`src/rtl/vga_pkg.sv`:
```
// Shared VGA-side definitions: cursor FSM state encoding, default screen limits
// and the coordinate clamp used when capturing raw mouse samples.
package vga_pkg;

  typedef enum logic [1:0] {
    IDLE    = 2'd0,
    PENDING = 2'd1,
    COMMIT  = 2'd2
  } state_e;

  localparam int unsigned SCREEN_H_MAX = 1023;
  localparam int unsigned SCREEN_V_MAX = 767;

  function automatic logic [11:0] clamp12(input logic [11:0] v, input logic [11:0] lim);
    return (v > lim) ? lim : v;
  endfunction

endpackage

```
`src/rtl/mouse_pos_ctl_btn_cond.sv`:
```
// Left-button conditioning: 2-flop synchronizer, plus an optional stable-time
// debounce filter when MOUSE_DEBOUNCE_EN is defined.
module btn_cond #(
  parameter int unsigned DB_CYCLES = 65000
) (
  input  logic clk,
  input  logic rst_n,
  input  logic btn_i,
  output logic held_o
);

  logic sync1_q, sync2_q;

  if (DB_CYCLES < 1) begin : g_db_range_chk
    $error("btn_cond: DB_CYCLES must be at least 1");
  end

  always_ff @(posedge clk or negedge rst_n) begin
    if (!rst_n) begin
      sync1_q <= 1'b0;
      sync2_q <= 1'b0;
    end else begin
      sync1_q <= btn_i;
      sync2_q <= sync1_q;
    end
  end

`ifdef MOUSE_DEBOUNCE_EN
  localparam int unsigned CW = $clog2(DB_CYCLES + 1);

  logic [CW-1:0] cnt_q;
  logic          held_q;

  // Count consecutive cycles of disagreement; any reversion restarts the wait.
  always_ff @(posedge clk or negedge rst_n) begin
    if (!rst_n) begin
      cnt_q  <= '0;
      held_q <= 1'b0;
    end else if (sync2_q != held_q) begin
      if (cnt_q == CW'(DB_CYCLES - 1)) begin
        held_q <= sync2_q;
        cnt_q  <= '0;
      end else begin
        cnt_q <= cnt_q + CW'(1);
      end
    end else begin
      cnt_q <= '0;
    end
  end

  assign held_o = held_q;
`else
  assign held_o = sync2_q;
`endif

endmodule

```
`src/rtl/mouse_pos_ctl.sv`:
```
// Cursor position controller: captures clamped mouse samples and commits them to
// xpos/ypos only during vertical blank. Optional button debounce: MOUSE_DEBOUNCE_EN.
module mouse_pos_ctl
  import vga_pkg::*;
#(
  parameter int unsigned H_MAX     = SCREEN_H_MAX,
  parameter int unsigned V_MAX     = SCREEN_V_MAX,
  parameter int unsigned DB_CYCLES = 65000
) (
  input  logic        clk,
  input  logic        rst_n,
  input  logic [11:0] mouse_x,
  input  logic [11:0] mouse_y,
  input  logic        mouse_left,
  input  logic        mouse_valid,
  input  logic        vblnk,
  output logic [11:0] xpos,
  output logic [11:0] ypos,
  output logic        left_held,
  output logic        click,
  output logic [11:0] click_x,
  output logic [11:0] click_y,
  output logic        pending
);

  localparam logic [11:0] HLim = 12'(H_MAX);
  localparam logic [11:0] VLim = 12'(V_MAX);

  state_e      state_q;
  logic [11:0] shadow_x_q, shadow_y_q;
  logic [11:0] xpos_q, ypos_q;
  logic        vblnk_q;
  logic        pending_q;
  logic        vblnk_rise_d;
  logic        held_prev_q;
  logic        click_q;
  logic [11:0] click_x_q, click_y_q;

  assign vblnk_rise_d = vblnk & ~vblnk_q;

  btn_cond #(.DB_CYCLES(DB_CYCLES)) u_btn_cond (
    .clk   (clk),
    .rst_n (rst_n),
    .btn_i (mouse_left),
    .held_o(left_held)
  );

  // Commit reads the old shadow while a same-cycle strobe overwrites it,
  // so that strobe naturally rolls over into the next frame.
  always_ff @(posedge clk or negedge rst_n) begin
    if (!rst_n) begin
      state_q    <= IDLE;
      shadow_x_q <= '0;
      shadow_y_q <= '0;
      xpos_q     <= '0;
      ypos_q     <= '0;
      vblnk_q    <= 1'b0;
      pending_q  <= 1'b0;
    end else begin
      vblnk_q <= vblnk;
      if (mouse_valid) begin
        shadow_x_q <= clamp12(mouse_x, HLim);
        shadow_y_q <= clamp12(mouse_y, VLim);
      end
      case (state_q)
        IDLE: begin
          if (mouse_valid) begin
            state_q   <= PENDING;
            pending_q <= 1'b1;
          end
        end
        PENDING: begin
          if (vblnk_rise_d) state_q <= COMMIT;
        end
        COMMIT: begin
          xpos_q <= shadow_x_q;
          ypos_q <= shadow_y_q;
          if (mouse_valid) begin
            state_q <= PENDING;
          end else begin
            state_q   <= IDLE;
            pending_q <= 1'b0;
          end
        end
        default: begin
          state_q   <= IDLE;
          pending_q <= 1'b0;
        end
      endcase
    end
  end

  always_ff @(posedge clk or negedge rst_n) begin
    if (!rst_n) begin
      held_prev_q <= 1'b0;
      click_q     <= 1'b0;
      click_x_q   <= '0;
      click_y_q   <= '0;
    end else begin
      held_prev_q <= left_held;
      click_q     <= left_held & ~held_prev_q;
      if (left_held & ~held_prev_q) begin
        click_x_q <= xpos_q;
        click_y_q <= ypos_q;
      end
    end
  end

  assign xpos    = xpos_q;
  assign ypos    = ypos_q;
  assign pending = pending_q;
  assign click   = click_q;
  assign click_x = click_x_q;
  assign click_y = click_y_q;

endmodule

```
`config.mk`:
```
export PLATFORM = asap7
export DESIGN_NAME = mouse_pos_ctl
export DESIGN_NICKNAME = d
export VERILOG_FILES = /design/src/rtl/vga_pkg.sv /design/src/rtl/mouse_pos_ctl_btn_cond.sv /design/src/rtl/mouse_pos_ctl.sv
export SDC_FILE = /design/constraint.sdc
export NUM_CORES = 1
export LEC_CHECK = 0
export ABC_AREA = 1
export CORE_MARGIN = 2.5
export CORE_UTILIZATION = 39
export CORNER = TC
export DETAILED_ROUTE_END_ITERATION = 8
export DONT_BUFFER_PORTS = 1
export PLACE_DENSITY = 0.66
export SYNTH_ARGS = -nofsm -noshare
export SYNTH_HDL_FRONTEND = slang
export SYNTH_SLANG_ARGS = --single-unit
export TNS_END_PERCENT = 10
```
`constraint.sdc`:
```
# times in ps, capacitances in fF
create_clock -name clk -period 180 [get_ports clk]
set_input_delay 27 -clock clk [delete_from_list [all_inputs] [get_ports clk]]
set_output_delay 27 -clock clk [all_outputs]
set_load 1 [all_outputs]
```
==> metrics.md, run 1 <==
| Metric | Value |
|---|---|
| Status | complete, but fails checks |
| Failing checks | setup timing |
| Logic pwr share | 34.6% |
| Layout Nets | roughly 460 |
| Setup TNS | -261 ps |
| Worst IR Drop VDD | between 10000 and 15000 uV |
| Syn Inst Count | 280 |
| Flop pwr share | 44.1% |
| Final hold viol count | 0 |
| Synthesized area per cell | around 0.17 sq um |
| Final setup vio count | 37 |
| Global-route wire length before repair | ~1400 um |
| Dpl ws | -3.46 ps |
| CTS Buf Count | 9 |
| Die area | 260 sq um |
| Router iterations before antenna repair | 4 |
| RSZ-0062 raised after global routing | true |
| Clk buf depth | 2 |
| Reg2Reg Depth | 6 |
| CP bufs+invs | 3 |
| Crit path depth | 6 |
| Site Rows | 40 |
| Max-capacitance violation count | 0 |
| Fin. max-slew vios | 0 |
| Die Wd | between 15 and 20 um |
| Via density | 5.34 |
| Clock sinks | between 60 and 70 |
| Layout cell share with drive strength beyond 1 | between 40% and 50% |
| Cell breakdown of the critical path | INVx4 > BUFx6f > NAND2x2 > BUFx6f > NAND2x2 > OAI21x1 |
| Most instantiated library cell after synthesis | DFFASRHQNx1 |
| Post-DP HPWL | 684 um |
| CTS clock-pin slew for the worst setup and hold paths | roughly 23 ps |
| Minimum clock period | approximately 200 ps |
| Clock network fraction of total power | approximately a fifth |
| GRT Total Usage | under 10% |
| Die Y | between 15 and 20 um |
| CP endpoint kind | flop |
| CP Max Fanout | 8 |
| Vias in the first global route | 2683 |
| Htree depth | 3 |
| Residual DRC | 0 |
| Data required time of the critical path | 223 ps |
| Pwr Density | approximately 26000 nW/um^2 |
| NetSw | around 0.61 mW |
| Internal | around 1 mW |
| Finished Cell Area | around 62 sq um |
| Hold crit path type | primary input to flop |
| Commonest cells in the netlist | DFFASRHQNx1, NAND2x2, OAI21x1 |
| Pleak | ~44 nW |
| Placer Congestion | between 0.5 and 0.6 |
| Clock root buffer | BUFx4 |
| WL M3 | around 420 um |
| Worst-margin pin slew | 116 ps |
| Port Buf Inserts | 0 |
| M4 WL | around 91 um |
| Largest net degree at the start of global routing | 69 |
| Fin worst setup slack | -15.4 ps |
| CP Class | flop to flop |
| Cell accounting for the most synthesized area | DFFASRHQNx1 |
| Synth-to-layout area growth | 27.7% |
| FMAX | 5120 MHz |
| I/O pins | 80 |
| Min-Delay Path Depth | 3 |
| GRT Residual Overflow | 0 |
| Distinct cells, synth | 24 |
| Antenna cells | 0 |
| Filler cells | 580 |
| Power Total | between 1.5 and 2 mW |
| CP arrival | roughly 240 ps |
| Synth area leaders | DFFASRHQNx1, NAND2x2, OAI21x1 |
| DR vias | approximately 2.8k |
| Clock latency on the worst-skew pair | 63 ps |
| Initial core utilization | between 40% and 50% |
| Slew margin rel. | a little under two thirds |
| Synthesis Warnings | 1 |
| Routed wire per std cell | ~1.7 um |
| Post-synth ARST share | 100% |
| Synth Flop Type | DFFASRHQNx1 |
| ANT nets after route | 0 |
| Area post-placement | 53.0 sq um |
| Worst Clk Skew | 4.18 ps |
| 1st-iter DRT viols | 62 |
| Seq/Total Area, Yosys | 53.4% |
| Worst setup SP type | flop |
| Hold Slack | around 2.1 ps |
| Final period util | 109% |
| Total wire length | 899 um |
| Switch share | between 30% and 40% |
| Seq cells post-synth | 68 |
| DRT M2 WL | ~320 um |
| CTS tree | built |
| Post-Syn Area | roughly 48 sq um |
| Top cell type's share of synthesized area | between 50 and 60% |
| Crit path max-delay family | flip-flops |
| Slowest stage cell, crit path | DFFASRHQNx1 |
| CORE AREA | between 100 and 150 sq um |
| Worst stage delay on the critical path | slightly below 70 ps |
-- cells in the final DEF (no fill, tap or decap), types with 8 or more instances in the layout --
cell type,netlist,routed
BUFx2,8,75
DFFASRHQNx1,68,68
TIEHIx1,1,68
NAND2x2,41,41
OAI21x1,41,41
INVx2,2,23
NOR2x1,20,20
INVx4,11,12
INVx3,10,11
AOI22x1,11,11
AND2x2,11,11
BUFx4,0,9
AOI21x1,8,8
TIELOx1,1,8
-- metrics by stage --
stage / utilization (%) / std cells
2_1_floorplan: - / 354
3_3_place_gp: 44.4 / 426
3_5_place_dp: 44.4 / 426
4_1_cts: 51.3 / 520
5_1_grt: 51.5 / 520
6_report: 51.5 / 520
-- cells by family (layout without fill, tap and decap cells) --
| logic type | count (synthesis) | after routing | synth area share (%) |
|---|---|---|---|
| DFF | 68 | 68 | 53.4 |
| AOI/OAI and AO/OA | 61 | 61 | 15.5 |
| and+or+nand+nor | 79 | 79 | 19.4 |
| adders and majority gates | 1 | 1 | 0.272 |
| other | 2 | 76 | 0.181 |
| buffers and inverters | 69 | 155 | 11.3 |
-- worst reg2reg max path: stages (launching register included) --
cell	delay (ps)
DFFASRHQNx1	68
INVx4	12
BUFx6f	18
NAND2x2	22
BUFx6f	33
NAND2x2	14
OAI21x1	9
-- path summary, 6_finish.rpt --
kind                               startpoint                 to  slack, ps
min in group asynchronous               rst_n            ypos[4]          8
hold reg to reg            u_btn_cond.sync1_q  u_btn_cond.held_o         43
hold / removal                    mouse_x[11]      shadow_x_q[0]          2
max in group asynchronous               rst_n      shadow_x_q[3]        127
setup reg to reg            u_btn_cond.held_o         click_y[5]        -15
setup / recovery            u_btn_cond.held_o         click_y[5]        -15
-- per-layer routing --
metal  up-vias  global-route usage, %  part of all wire (%)
M1        1081                      -                     -
M2        1521                   8.64                    36
M3         118                   8.03                    47
M4          59                   2.29                    10
M5           0                   2.45                   7.1
M6           0                      0                     0
M7           -                      0                     0
-- power by group through the flow --
stage	Clock, mW	Combinational [mW]	Sequential [mW]
2_1_floorplan	0	0.466	0.697
3_3_place_gp	0	0.518	0.704
3_5_place_dp	0	0.526	0.705
4_1_cts	0.343	0.579	0.706
5_1_grt	0.358	0.596	0.713
6_report	0.340	0.553	0.705
-- registers in the layout, summed over array words and instances, names as in the netlist --
register            cells
u_btn_cond.sync1_q      1
u_btn_cond.held_o       1
vblnk_q                 1
shadow_x_q             10
shadow_y_q             10
xpos                   10
held_prev_q             1
click_y                10
state_q                 2
ypos                   10
click                   1
pending                 1
click_x                10
-- what timing repair did --
item | in CTS | in global routing
pin swaps | 3 | 19
setup buffers | 2 | 0
hold endpoints to repair | 93 | 0
endpoints found under the setup margin | 25 | 69
hold buffers | 76 | 0
-- cell type report --
type	count	area (sq um)	share of cell area, %
Tie cell	76	3.32	5.39
Clock buffer	14	1.75	2.84
Clock inverter	2	0.160	0.260
Multi-Input combinational cell	141	17.0	27.5
Sequential cell	68	25.8	41.8
Tap cell	80	2.33	3.79
Timing Repair Buffer	90	8.08	13.1
Inverter	49	3.25	5.28
Note: power is estimated with default switching activity, not from simulation.
==> inputs of run 2 (changes only) <==
- CTS_CLUSTER_SIZE: unset -> 14
- REMOVE_ABC_BUFFERS: unset -> 1
- SLEW_MARGIN: unset -> 20
==> metrics.md, run 2 (synthesized netlist as in run 1, its figures left out) <==
| Metric | Value |
|---|---|
| Status | complete, but fails checks |
| Failing checks | setup timing |
| Hold crit path type | primary input to flop |
| Die Y | 16.1 um |
| Most frequent cells in the layout | BUFx2, DFFASRHQNx1, TIEHIx1, NAND2x2, OAI21x1 |
| CTS Buf Count | 9 |
| Minimum clock period | 189 ps |
| Pwr Density | roughly 26000 nW/um^2 |
| Top Metal Used | M5 |
| I/O pins | 80 |
| GRT Residual Overflow | 0 |
| Finished Cell Area | 61.3 sq um |
| GRT Total Usage | ~4.4% |
| Max-capacitance violation count | 0 |
| CP Max Fanout | 2 |
| Final hold viol count | 0 |
| Logic pwr share | 34.9% |
| Clk buf depth | 2 |
| R2R Setup Slk | -7 ps |
| Worst IR Drop VDD | 11100 uV |
| Worst Clk Skew | around 4.1 ps |
| Synth-to-layout area growth | 27.0% |
| Site Rows | 40 |
| Die area | approximately 260 sq um |
| Hold Path Origin | mouse_valid |
| Router iterations before antenna repair | 3 |
| Data required time of the critical path | 153 ps |
| Layout cell share with drive strength beyond 1 | a little under half |
| Worst setup SP type | flop |
| Flop pwr share | 44.3% |
| Worst Hold Path EP | shadow_y_q[8] |
| Pleak | around 43 nW |
| Worst-margin pin slew | 125 ps |
| Fin worst setup slack | -8.91 ps |
| Clock root buffer | BUFx4 |
| Vias in the first global route | roughly 2.8k |
| WL M3 | roughly 450 um |
| Filler cells | roughly 620 |
| Largest net degree at the start of global routing | 69 |
| Area post-placement | ~53 sq um |
| Global-route wire length before repair | between 1000 and 1500 um |
| Min-Delay Path Depth | 4 |
| Layout Nets | roughly 460 |
| CTS clock-pin slew for the worst setup and hold paths | about 22 ps |
| CP arrival | roughly 160 ps |
| Reg2reg end | xpos[6] |
| Htree depth | 3 |
| Antenna cells | 0 |
| Post-DP HPWL | a little under 700 um |
| NetSw | ~0.60 mW |
| DRT M2 WL | ~310 um |
| M4 WL | between 80 and 90 um |
| Initial core utilization | 40.4% |
| Clock sinks | between 60 and 70 |
| Clock network fraction of total power | 20.8% |
| Routed wire per std cell | approximately 1.8 um |
| Switch share | a little under two fifths |
| CORE AREA | approximately 120 sq um |
| CP endpoint kind | primary output |
| 1st-iter DRT viols | just over 70 |
| Dpl ws | -3.09 ps |
| Sequential cell area | ~26 sq um |
| Final setup vio count | 25 |
| Multi-input logic area | between 15 and 20 sq um |
| Die Wd | ~16 um |
| DR vias | roughly 2.8k |
| ANT nets after route | 0 |
| RSZ-0062 raised after global routing | true |
| Fin. max-slew vios | 0 |
| Residual DRC | 0 |
| CP Class | flop to primary output |
| Clock latency on the worst-skew pair | between 60 and 70 ps |
| Internal | 0.989 mW |
| Reg2Reg Depth | 5 |
| Total wire length | 923 um |
| Placer Congestion | 0.510 |
| Slew margin rel. | between 60% and 70% |
| Via density | between 5 and 6 |
| Final period util | 105% |
| FMAX | ~5300 MHz |
| Port Buf Inserts | 0 |
| Commonest non-fill, non-tap cell in the layout | BUFx2 |
| CTS tree | built |
| Reg2Reg Launch Point | state_q[1] |
[run 2: area by class of cell]
cell class	count	share of cell area [%]
tap	80	3.80
tie	76	5.42
multi-input combinational	141	27.7
inverter	49	5.30
clock buffer	15	2.97
timing repair buffer	88	12.8
sequential	68	42.0
[run 2: what timing repair did]
action                                  in CTS  in global routing
hold buffers                                76                  0
pin swaps                                    0                 14
gates cloned                                 0                  1
setup buffers                                1                  0
endpoints found under the setup margin      28                 60
hold endpoints to repair                    93                  0
[run 2: worst max path at each step]
stage | from | end | slack, ps | cells past startpoint
after floorplan | state_q[1] | xpos[0] | -87 | 4
after global placement | u_btn_cond.held_o | click_y[5] | -2 | 5
after detailed placement | state_q[0] | ypos[2] | -3 | 4
after CTS | u_btn_cond.held_o | left_held | -12 | 2
after global routing | u_btn_cond.held_o | left_held | -16 | 2
final | u_btn_cond.held_o | left_held | -9 | 2
[run 2: through the flow]
stage	setup TNS [ps]	hold slack (ps)	power, mW	util, %	cells
after floorplan	-3358	5.84	1.15	-	334
after global placement	-9.76	7.79	1.22	44.5	424
after detailed placement	-34.3	7.64	1.23	44.5	424
after CTS	-55.5	1.92	1.62	51.1	516
after global routing	-419	0.589	1.66	51.3	517
final	-89.4	4.88	1.59	51.3	517
[run 2: worst max-delay path: stages, from the launching register on]
cell         delay, ps
DFFASRHQNx1         69
INVx4               15
BUFx6f              18
[run 2: power by group through the flow]
| stage | clock network, mW | registers [mW] | logic, mW |
|---|---|---|---|
| 2_1_floorplan | 0 | 0.697 | 0.450 |
| 3_3_place_gp | 0 | 0.702 | 0.518 |
| 3_5_place_dp | 0 | 0.704 | 0.526 |
| 4_1_cts | 0.336 | 0.705 | 0.579 |
| 5_1_grt | 0.351 | 0.712 | 0.599 |
| 6_report | 0.331 | 0.704 | 0.555 |
[run 2: metal layers]
metal	global-route usage, %	vias up
M7	0	-
M1	-	1076
M3	8.50	121
M6	0	0
M2	8.40	1531
M4	2.00	63
M5	2.79	0
==> inputs of run 3 (changes only) <==
- ABC_AREA: 1 -> unset
==> metrics.md, run 3 <==
| Metric | Value |
|---|---|
| Status | complete, but fails checks |
| Failing checks | setup timing |
| Initial core utilization | around two fifths |
| Flop pwr share | 45.9% |
| 1st-iter DRT viols | 84 |
| ANT nets after route | 0 |
| Data required time of the critical path | about 230 ps |
| Post-synth ARST share | 100% |
| Internal | 1.01 mW |
| Clock sinks | 68 |
| Power Total | roughly 1.5 mW |
| Synth-to-layout area growth | 29.5% |
| Setup TNS | -108 ps |
| Commonest non-fill, non-tap cell in the layout | BUFx2 |
| Commonest cells in the netlist | DFFASRHQNx1, INVx1, OA21x2 |
| I/O pins | 80 |
| CTS Buf Count | 9 |
| Cell accounting for the most synthesized area | DFFASRHQNx1 |
| CP Max Fanout | 18 |
| Vias in the first global route | 2762 |
| Antenna cells | 0 |
| Hold crit path type | primary input to asynchronous set/reset pin |
| Most instantiated library cell after synthesis | DFFASRHQNx1 |
| Synthesized area per cell | roughly 0.16 sq um |
| Residual DRC | 0 |
| Final setup vio count | 21 |
| Clk buf depth | 2 |
| Largest net degree at the start of global routing | between 60 and 70 |
| CTS clock-pin slew for the worst setup and hold paths | 32 ps |
| Max-capacitance violation count | 0 |
| Placer Congestion | between 0.5 and 0.6 |
| Layout cell share with drive strength beyond 1 | between 40 and 50% |
| Htree depth | 3 |
| Seq/Total Area, Yosys | about three fifths |
| Pwr Density | roughly 27000 nW/um^2 |
| Die Y | 15.4 um |
| Synth area leaders | DFFASRHQNx1, OA21x2, AO21x1 |
| GRT Residual Overflow | 0 |
| Post-DP HPWL | 716 um |
| Clock root buffer | BUFx2 |
| Most frequent cells in the layout | BUFx2, DFFASRHQNx1, TIEHIx1, INVx1, OA21x2 |
| Clock latency on the worst-skew pair | between 60 and 70 ps |
| Seq cells post-synth | 68 |
| DR vias | around 2.9k |
| Synthesis Warnings | 1 |
| Top cell type's share of synthesized area | 61.1% |
| Fin util | 53.0% |
| Area post-placement | approximately 47 sq um |
| Worst-margin pin slew | 98.5 ps |
| Syn Inst Count | around 270 |
| Worst setup SP type | flop |
| Worst Clk Skew | about 5.7 ps |
| Via density | around 5.8 |
| Layout Nets | about 450 |
| Minimum clock period | between 150 and 200 ps |
| NetSw | ~0.47 mW |
| Final hold viol count | 0 |
| CP arrival | 236 ps |
| CP Class | flop to flop |
| Global-route wire length before repair | between 1500 and 2000 um |
| Worst IR Drop VDD | approximately 7400 uV |
| Routed wire per std cell | between 1.5 and 2 um |
| Switch share | 31.6% |
| Port Buf Inserts | 0 |
| Synth Flop Type | DFFASRHQNx1 |
| Slew margin rel. | about 69% |
| Pleak | 38.1 nW |
| Clock network fraction of total power | 19.5% |
| Final period util | 106% |
| FMAX | ~5300 MHz |
| Total wire length | between 900 and 1000 um |
| Logic pwr share | 34.6% |
| CP endpoint kind | flop |
| Finished Cell Area | around 55 sq um |
| Die area | ~240 sq um |
| Post-Syn Area | 42.2 sq um |
| CTS tree | built |
| Fin worst setup slack | -10.2 ps |
| GRT Total Usage | 5.07% |
| Site Rows | 37 |
| Router iterations before antenna repair | 4 |
| Distinct cells, synth | 21 |
| CORE AREA | 103 sq um |
| RSZ-0062 raised after global routing | true |
| Die Wd | roughly 15 um |
| Fin. max-slew vios | 0 |
-- run 3: cell count changes after synthesis, sizes merged, moves of 2 or more --
| cell | delta |
|---|---|
| AOI22 | -11 |
| INV | +18 |
| AOI21 | -6 |
| OAI21 | -40 |
| NAND2 | -42 |
| OA21 | +40 |
| OR4 | +2 |
| BUF | +2 |
| OA22 | +17 |
| AO21 | +38 |
| AND2 | -9 |
| NOR2 | -21 |
-- run 3: what timing repair did --
| item | in CTS | in global routing |
|---|---|---|
| pin swaps | 0 | 2 |
| hold endpoints to repair | 93 | 0 |
| hold buffers | 72 | 0 |
| setup buffers | 1 | 0 |
| setup endpoints to repair | 9 | 56 |
-- run 3: metal layers --
| layer | global-route usage (%) | share of wire (%) | wire, um |
|---|---|---|---|
| M2 | 10.1 | 37 | 361 |
| M3 | 9.58 | 46 | 449 |
| M4 | 2.83 | 12 | 117 |
| M5 | 2.44 | 5.4 | 53 |
| M6 | 0 | 0 | 0 |
| M7 | 0 | 0 | 0 |
-- run 3: layout make-up --
cell class	count	area, sq um
well taps	74	2.16
repair buffers	82	6.74
fillers	572	48.4
tie cells	76	3.32
flip-flops and latches	68	25.8
inverters	67	3.30
multi-input cells	113	11.8
clock buffers	15	1.56
-- run 3: worst paths after layout --
| kind | startpoint | slack (ps) | depth (start not counted) | to |
|---|---|---|---|---|
| max | u_btn_cond.held_o | -10 | 5 | click_y[4] |
| min | rst_n | 5 | 3 | shadow_x_q[5] |
| max reg2reg | u_btn_cond.held_o | -10 | 5 | click_y[4] |
| min reg2reg | u_btn_cond.sync1_q | 44 | 1 | u_btn_cond.held_o |
| max in group asynchronous | rst_n | 134 | 3 | click_y[9] |
| min in group clk | mouse_y[10] | 11 | 3 | shadow_y_q[9] |
-- run 3: metrics by stage --
step	hold slack, ps	std cells	setup slack (ps)
after floorplan	5.84	324	-86.2
after global placement	7.94	407	10.6
after detailed placement	8.25	407	7.08
after CTS	6.22	495	-13.9
after global routing	2.20	495	-20.3
final	4.61	495	-10.2
-- run 3: critical path: stages (launching register included) --
cell and delay [ps]:
DFFASRHQNx1 66, INVx2 14, BUFx3 21, BUFx6f 23, AO21x1 23, OA21x2 22
-- run 3: cell families after synthesis --
group	after synthesis	share of synthesized area (%)
AOI/OAI and AO/OA	99	24.7
buffers and inverters	89	10.8
DFF	68	61.1
and+or+nand+nor	13	2.94
other	2	0.207
adders and majority gates	1	0.311
-- run 3: power groups by stage --
| stage | combinational (mW) | clock (mW) | sequential (mW) |
|---|---|---|---|
| 6_report | 0.513 | 0.289 | 0.681 |
| 3_3_place_gp | 0.475 | 0 | 0.679 |
| 4_1_cts | 0.523 | 0.294 | 0.667 |
| 2_1_floorplan | 0.379 | 0 | 0.691 |
| 3_5_place_dp | 0.482 | 0 | 0.681 |
| 5_1_grt | 0.553 | 0.308 | 0.688 |
